`config.mk`:
```
export PLATFORM = asap7
export DESIGN_NAME = ifetch_unit
export DESIGN_NICKNAME = d
export VERILOG_FILES = /design/src/rtl/ifetch_unit.sv
export SDC_FILE = /design/constraint.sdc
export NUM_CORES = 1
export LEC_CHECK = 0
export BUFFER_PORTS_ARGS = -buffer_cell BUFx2_ASAP7_75t_R
export CAP_MARGIN = 5
export CORE_ASPECT_RATIO = 1.25
export CORE_MARGIN = 1.2
export CORE_UTILIZATION = 55
export CORNER = TC
export DETAILED_ROUTE_END_ITERATION = 12
export HOLD_SLACK_MARGIN = 8.0
export PLACE_DENSITY = 0.84
export SETUP_SLACK_MARGIN = 10.0
export SYNTH_ARGS = -nofsm -noshare
export SYNTH_HDL_FRONTEND = slang
export SYNTH_SLANG_ARGS = --single-unit
```
`constraint.sdc`:
```
# times in ps, capacitances in fF
create_clock -name clk -period 640 [get_ports clk]
set_input_delay 64 -clock clk [delete_from_list [all_inputs] [get_ports clk]]
set_output_delay 64 -clock clk [all_outputs]
set_load 5 [all_outputs]
```
`src/rtl/ifetch_unit.sv`:
```
// Instruction-fetch stage: owns the PC, fetches over a req/ready port,
// holds one instruction until it retires, then steers to the next PC.
module ifetch_unit #(
  parameter logic [31:0] RESET_PC   = 32'h0000_0000,
  parameter int unsigned IMEM_WORDS = 16384
) (
  input  logic        clk,
  input  logic        rst,
  input  logic        branch,
  input  logic        zero,
  input  logic        jal,
  input  logic        jalr,
  input  logic [31:0] imm32,
  input  logic [31:0] alu_result,
  input  logic        hold,
  output logic        imem_req,
  output logic [31:0] imem_addr,
  input  logic [31:0] imem_rdata,
  input  logic        imem_ready,
  output logic [31:0] inst,
  output logic [31:0] pc,
  output logic [31:0] pc_plus4,
  output logic        inst_valid,
  output logic        fetch_err,
  output logic [31:0] instret
);

  localparam logic [31:0] NOP = 32'h0000_0013;
  localparam logic [32:0] PC_LIMIT = 33'(IMEM_WORDS) << 2;

  typedef enum logic [1:0] {
    FETCH = 2'd0,
    EXEC  = 2'd1,
    TRAP  = 2'd2
  } state_t;

  state_t      state;
  logic [31:0] rel_target;
  logic [31:0] jalr_target;
  logic [31:0] next_pc;
  logic        target_bad;

  assign pc_plus4    = pc + 32'd4;
  assign rel_target  = pc + imm32;
  assign jalr_target = alu_result & 32'hFFFF_FFFE;

  always_comb begin
    next_pc = pc_plus4;
    priority case (1'b1)
      jalr:           next_pc = jalr_target;
      jal:            next_pc = rel_target;
      branch && zero: next_pc = rel_target;
      default:        next_pc = pc_plus4;
    endcase
  end

  // Compare in 33 bits so a full 4 GiB memory never wraps the limit.
  assign target_bad = (next_pc[1:0] != 2'b00) ||
                      ({1'b0, next_pc} >= PC_LIMIT);

  assign imem_req  = (state == FETCH);
  assign imem_addr = pc;

  always_ff @(posedge clk) begin
    if (rst) begin
      state      <= FETCH;
      pc         <= RESET_PC;
      inst       <= NOP;
      inst_valid <= 1'b0;
      fetch_err  <= 1'b0;
      instret    <= 32'd0;
    end else begin
      unique case (state)
        FETCH: begin
          if (imem_ready) begin
            inst       <= imem_rdata;
            inst_valid <= 1'b1;
            state      <= EXEC;
          end
        end
        EXEC: begin
          if (!hold) begin
            instret    <= instret + 32'd1;
            pc         <= next_pc;
            inst_valid <= 1'b0;
            if (target_bad) begin
              fetch_err <= 1'b1;
              state     <= TRAP;
            end else begin
              state <= FETCH;
            end
          end
        end
        TRAP: begin
          inst_valid <= 1'b0;
          fetch_err  <= 1'b1;
        end
        default: begin
          inst_valid <= 1'b0;
          fetch_err  <= 1'b1;
          state      <= TRAP;
        end
      endcase
    end
  end

endmodule
```
==> summary.md, run 1 <==
| Metric | Value |
|---|---|
| Hold Path Origin | `imem_rdata[29]` |
| Largest area contributor in the netlist | `DFFHQNx1` |
| Worst Skew | `around 7.2 ps` |
| Setup violators final | `0` |
| Multi-input gate area | `80.8 µm²` |
| CTS buffer count | `9` |
| Post-synth top area share | `a little under a quarter` |
| Post-cts sizing count | `0` |
| Hold WC Path Type | `in2reg` |
| Setup bufs post-CTS | `0` |
| Post-Syn Area | `122 µm²` |
| Minimum clock period | `around 580 ps` |
| Number of nets in the layout | `1344` |
| Final Max Tran Viols | `0` |
| Peak VDD IR | `1900 µV` |
| Busiest grt layer | `M3` |
| Die ar. | `approximately 300 µm²` |
| IO Pins | `between 200 and 300` |
| CTS Buffer Depth | `2` |
| Pin count of the biggest net entering global routing | `49` |
| Status | `completed` |
| Static Leak | `approximately 140 nW` |
| Hold Path Depth | `2` |
| Crit. End Element | `register` |
| GR Util All Layers | `12.4%` |
| Most common cell in the synthesized netlist | `INVx1` |
| Root Driver | `BUFx4` |
| CTS sink cnt | `100` |
| Register-to-register setup slack | `between 50 and 60 ps` |
| Fraction of registers with async set or reset after synthesis | `0%` |
| Fill cells | `approximately 1200` |
| Relative slew slack | `33.5%` |
| Clock transition at path regs | `~37 ps` |
| Number of vias per cell | `just under 8` |
| Worst slew pin tran | `around 210 ps` |
| Die X | `~16 µm` |
| Final worst slack | `58.4 ps` |
| Dpl ws | `67.9 ps` |
| Gr ovfl total | `0` |
| Cell count after synthesis | `between 1000 and 1500` |
| Synth Flop Type | `DFFHQNx1` |
| Syn Nets | `1146` |
| WHS Endpoint | `inst[29]` |
| PortBufs | `between 200 and 300` |
| # diodes | `0` |
| Wirelength per Cell | `about 2.4 µm` |
| DP Wirelength | `2.52 mm` |
| Synth-to-Final Area Change | `16.4%` |
| # hold bufs at CTS | `0` |
| Reg2reg path depth | `11` |
| Period utilisation layout | `about nine tenths` |
| DRT Wirelength | `between 3 and 4 mm` |
| Routing usage on M4 | `4.20%` |
| Yosys warning count | `1` |
| Setup tns final | `0 ps` |
| Critical path arrival | `around 650 ps` |
| First-pass GRT wire length | `approximately 4.8 mm` |
| Row Count | `approximately 60` |
| Share of layout cells above drive strength 1 | `between 50 and 60%` |
| CTS tree | `built` |
| Top post-synthesis cells by count | `INVx1 (130), AO21x1 (101), DFFHQNx1 (100)` |
| Crit path kind | `reg2reg` |
| Crit path required time | `707 ps` |
| Vias in the first global route | `just under 10000` |
| Syn_area_per_cell | `roughly 0.12 µm²` |
| Max Freq | `~1700 MHz` |
| Clock latency on the worst-skew pair | `71 ps` |
| Worst R2R Start | `imem_addr[3]` |
| Starting Density | `between 50% and 60%` |
| DRT Pass-1 Iters | `5` |
| Reg-to-Reg End | `state[1]` |
| Seq/Total Area, Yosys | `23.9%` |
| H-tree lvl count | `3` |
| Yosys reg bits | `100` |
| Die height | `roughly 19 µm` |
| M2 global-route usage | `25.4%` |
| Crit-path max FO | `6` |
| DRC viols | `0` |
| Max-Cap Viols | `0` |
| Post-DRT Antenna Nets | `0` |
| P per Cell Area | `between 3000 and 4000 mW/mm²` |
| Unrepaired setup endpoints after global routing | `false` |
| GP Congestion | `0.605` |
| Post-synth cell types | `38` |
| Core box area | `about 220 µm²` |
| Top post-synthesis cells by area | `DFFHQNx1 (24%), XNOR2x2 (11%), OA211x2 (8.7%)` |
| M3 GRT Util | `25.4%` |
| Final Hold Vio Count | `0` |
| Startpoint types | `register` |
| Vias | `around 11000` |
| Flip-flop and latch area | `between 20 and 30 µm²` |
| Initial DRC Count | `265` |
[how the worst max path moves through the flow]
stage                  from       end  slack (ps)  depth (start not counted)
3_3_place_gp   imem_addr[3]  state[1]          72                         11
3_5_place_dp   imem_addr[3]  state[1]          68                         11
6_report       imem_addr[3]  state[1]          58                         11
2_1_floorplan  imem_addr[2]  state[1]          40                         13
4_1_cts        imem_addr[3]  state[1]          61                         11
5_1_grt        imem_addr[3]  state[1]          51                         11
[placed cells by master, fill, tap and decap left out, types with 19 or more instances in the layout]
| master | count |
|---|---|
| BUFx2 | 265 |
| INVx1 | 129 |
| AO21x1 | 101 |
| DFFHQNx1 | 100 |
| OA211x2 | 91 |
| XNOR2x2 | 84 |
| AND2x2 | 74 |
| NAND2x1 | 48 |
| OR3x1 | 46 |
| AND3x1 | 39 |
| OR2x2 | 39 |
| OA21x2 | 26 |
| NOR2x1 | 21 |
| OR4x1 | 19 |
[metrics by stage]
stage               std cells  hold WS [ps]  area (µm²)  utilization (%)  power, W
floorplan                1041          64.4         122                -  0.000376
global placement         1350          67.7         139             63.7  0.000416
detailed placement       1350          69.9         139             63.7  0.000417
CTS                      1366          18.1         142             65.0  0.000540
global route             1366          13.9         142             65.0  0.000554
finish                   1366          17.7         142             65.0  0.000540
[state kept, by name, indices dropped and copies added (netlist names)]
signal,flops
fetch_err,1
inst,32
state,2
imem_addr,32
inst_valid,1
instret,32
[worst max-delay path: stages (launching register included)]
cell and delay (ps):
DFFHQNx1 77, OR5x1 70, OR4x1 55, OR3x1 49
OR5x1 63, XNOR2x1 28, OA22x2 27, OA211x2 40
OR4x1 35, OR5x1 47, OR5x1 57, OA31x2 28
[layout make-up]
| cell class | instances | area share (%) |
|---|---|---|
| well taps | 122 | 2.50 |
| inverters | 130 | 4.01 |
| clock buffers | 11 | 1.10 |
| clock inverters | 5 | 0.871 |
| repair buffers | 275 | 14.2 |
| flip-flops and latches | 100 | 20.5 |
| multi-input cells | 723 | 56.8 |
[power breakdown]
| part | total, W | switching, W | internal [W] |
|---|---|---|---|
| registers | 0.000204 | 0.00000719 | 0.000197 |
| logic | 0.000206 | 0.000112 | 0.0000941 |
| clock network | 0.000130 | 0.0000758 | 0.0000545 |
[per-layer routing]
layer | share of wire, % | wire length [µm]
M6 | 0 | 0
M4 | 13 | 423
M3 | 48 | 1530
M7 | 0 | 0
M5 | 6.9 | 223
M2 | 32 | 1030
[kinds of logic (layout without fill, tap and decap cells)]
group	count (synthesis)	count (layout)	synth area share, %
AO/OA/AOI/OAI	301	301	28.7
XOR/XNOR	94	94	12.3
adder cells (fa/ha/maj)	11	11	1.24
buffers and inverters	218	421	10.1
flip-flops	100	100	23.9
AND/OR/NAND/NOR	317	317	23.8
No activity file was read; power rests on OpenSTA's default activity.
==> run 2: changes to the inputs <==
CTS_BUF_LIST = BUFx16f_ASAP7_75t_R   (was unset)
SETUP_SLACK_MARGIN = unset   (was 10.0)
==> run 2 against run 1 <==
  * Critical path depth did not move
  * First-iteration DRC count decreased by 23%
  * Hold slack better by 28 ps
  * Flip-flop and latch count is the same
  * Final cell count unchanged
  * Wire length is 0.47% higher
  * Sequential share of layout area down 0.24 points
  * Clock skew down 2.6 ps
  * Power grew 14%
  * Non-clock buffer count did not move
  * Setup slack got worse by 0.55 ps
  * Combinational power is essentially flat
  * Critical endpoint unchanged
  * Highest routed layer unchanged
==> summary.md, run 2 (synthesized netlist as in run 1, its figures left out) <==
| Metric | Value |
|---|---|
| Status | `completed` |
| Share of layout cells above drive strength 1 | `52.7% (unchanged)` |
| Wirelength per Cell | `2.36 µm (+0.47%)` |
| Max-Cap Viols | `0 (unchanged)` |
| Starting Density | `55.9% (unchanged)` |
| Crit-path max FO | `6 (unchanged)` |
| Post-DRT Antenna Nets | `0 (unchanged)` |
| Crit path kind | `reg2reg` |
| Post-cts sizing count | `0 (unchanged)` |
| Initial DRC Count | `205 (-23%)` |
| CTS tree | `built` |
| Worst slew pin tran | `212 ps (-0.654 ps)` |
| Minimum clock period | `582 ps (+0.547 ps)` |
| Static Leak | `139 nW (+2.3%)` |
| Critical path arrival | `625 ps (-24 ps)` |
| Period utilisation layout | `91.0% (about the same)` |
| Switch share | `33.5% (-2.5 points)` |
| Crit path required time | `683 ps (-24 ps)` |
| Final Max Tran Viols | `0 (unchanged)` |
| Core box area | `219 µm² (unchanged)` |
| CTS buffer count | `9 (unchanged)` |
| Hold WC Path Type | `in2reg` |
| Fill cells | `1221 (-1.6%)` |
| PortBufs | `265 (unchanged)` |
| Number of vias per cell | `7.70 (-0.68%)` |
| Final worst slack | `57.9 ps (-0.547 ps)` |
| P per Cell Area | `4270 mW/mm² (+12%)` |
| # diodes | `0 (unchanged)` |
| Hold_ws | `45.3 ps (+27.7 ps)` |
| DP Wirelength | `2.52 mm (unchanged)` |
| Relative slew slack | `33.7% (+0.20 points)` |
| Reg2reg path depth | `11 (unchanged)` |
| Gr ovfl total | `0 (unchanged)` |
| Clock power share | `32.8% (+8.7 points)` |
| CTS Buffer Depth | `2 (unchanged)` |
| Hold Path Origin | `imem_rdata[29]` |
| DRT Wirelength | `3.23 mm (+0.47%)` |
| Reg-to-Reg End | `state[1]` |
| Clock latency on the worst-skew pair | `50 ps (-21 ps)` |
| Die ar. | `300 µm² (unchanged)` |
| Combinational power share | `33.5% (-4.6 points)` |
| Die X | `15.7 µm (unchanged)` |
| Dpl ws | `67.9 ps (unchanged)` |
| Vias in the first global route | `9799 (+0.36%)` |
| # hold bufs at CTS | `0 (unchanged)` |
| Root Driver | `BUFx16f` |
| Layout Utilization | `65.8% (+0.78 points)` |
| Flop pwr share | `33.7% (-4.1 points)` |
| Die height | `19.1 µm (unchanged)` |
| Synth-to-Final Area Change | `17.8%` |
| DRC viols | `0 (unchanged)` |
| Vias | `10513 (-0.68%)` |
| Most common cell after layout, fill and taps aside | `BUFx2` |
| Clock transition at path regs | `16 ps (-21 ps)` |
| Pin count of the biggest net entering global routing | `49 (unchanged)` |
| Hold Path Depth | `2 (unchanged)` |
| Setup violators final | `0 (unchanged)` |
| Unrepaired setup endpoints after global routing | `false` |
| Worst setup path startpoint | `imem_addr[3]` |
| Max Freq | `1720 MHz (about the same)` |
| Most frequent cells in the layout | `BUFx2 (265), INVx1 (129), AO21x1 (101)` |
| Switching power | `0.000206 W (+6.0%)` |
| Final Hold Vio Count | `0 (unchanged)` |
| WHS Endpoint | `inst[29]` |
| Register-to-register setup slack | `58 ps (about the same)` |
| GR Util All Layers | `12.4% (+0.025 points)` |
| CTS sink cnt | `100 (unchanged)` |
| Number of nets in the layout | `1344 (unchanged)` |
| Row Count | `61 (unchanged)` |
| H-tree lvl count | `3 (unchanged)` |
| Startpoint types | `register` |
| GP Congestion | `0.605 (unchanged)` |
| Worst R2R Start | `imem_addr[3]` |
| Setup bufs post-CTS | `0 (unchanged)` |
| Crit. End Element | `register` |
| IO Pins | `267 (unchanged)` |
| First-pass GRT wire length | `4.85 mm (+0.21%)` |
| Peak VDD IR | `2080 µV (+9.3%)` |
| DRT Pass-1 Iters | `4 (-1)` |
| Setup tns final | `0 ps (unchanged)` |
| Worst Skew | `4.60 ps (-2.56 ps)` |
| Internal power | `0.000408 W (+18%)` |
run 2: cell count changes in the layout (fill, tap and decap cells not counted), sizes merged:
cell  previous run  this run
INV            132       133
BUF            286       285
run 2: through the flow:
stage / instances / cell area, µm² / total power (W)
6_report: 1366 / 144 / 0.000615
5_1_grt: 1366 / 144 / 0.000628
4_1_cts: 1366 / 144 / 0.000615
3_5_place_dp: 1350 / 139 / 0.000417
3_3_place_gp: 1350 / 139 / 0.000416
2_1_floorplan: 1041 / 122 / 0.000376
run 2: worst max path at each step:
| stage | to | slack [ps] | depth (start not counted) |
|---|---|---|---|
| floorplan | state[1] | 40 | 13 |
| global placement | state[1] | 72 | 11 |
| detailed placement | state[1] | 68 | 11 |
| CTS | state[1] | 61 | 11 |
| global route | state[1] | 49 | 11 |
| finish | state[1] | 58 | 11 |
run 2: power by group through the flow:
stage | clock network, W | logic, W | registers (W)
floorplan | 0 | 0.000165 | 0.000211
global placement | 0 | 0.000203 | 0.000212
detailed placement | 0 | 0.000204 | 0.000213
CTS | 0.000202 | 0.000205 | 0.000207
global route | 0.000208 | 0.000213 | 0.000207
finish | 0.000202 | 0.000206 | 0.000207
run 2: worst max-delay path: stages (launching register included):
cell	delay, ps
DFFHQNx1	72
OR5x1	71
OR4x1	54
OR3x1	48
OR5x1	63
XNOR2x1	28
OA22x2	28
OA211x2	40
OR4x1	35
OR5x1	47
OR5x1	56
OA31x2	28
run 2: metal layers:
layer  wire (µm)  vias up  global-route usage [%]
M7             0        -                       0
M6             0        0                       0
M5           214        0                    5.33
M4           436      197                    4.48
M3          1560      834                    25.8
M2          1020     5502                    25.1
M1             -     3980                       -
run 2: layout make-up:
type	instances	area (µm²)	share of cell area (%)
Clock buffer	10	3.21	2.23
Clock inverter	6	1.30	0.901
Inverter	130	5.70	3.96
Timing Repair Buffer	275	20.3	14.1
Multi-Input combinational cell	723	80.8	56.1
Tap cell	122	3.56	2.47
Sequential cell	100	29.2	20.3
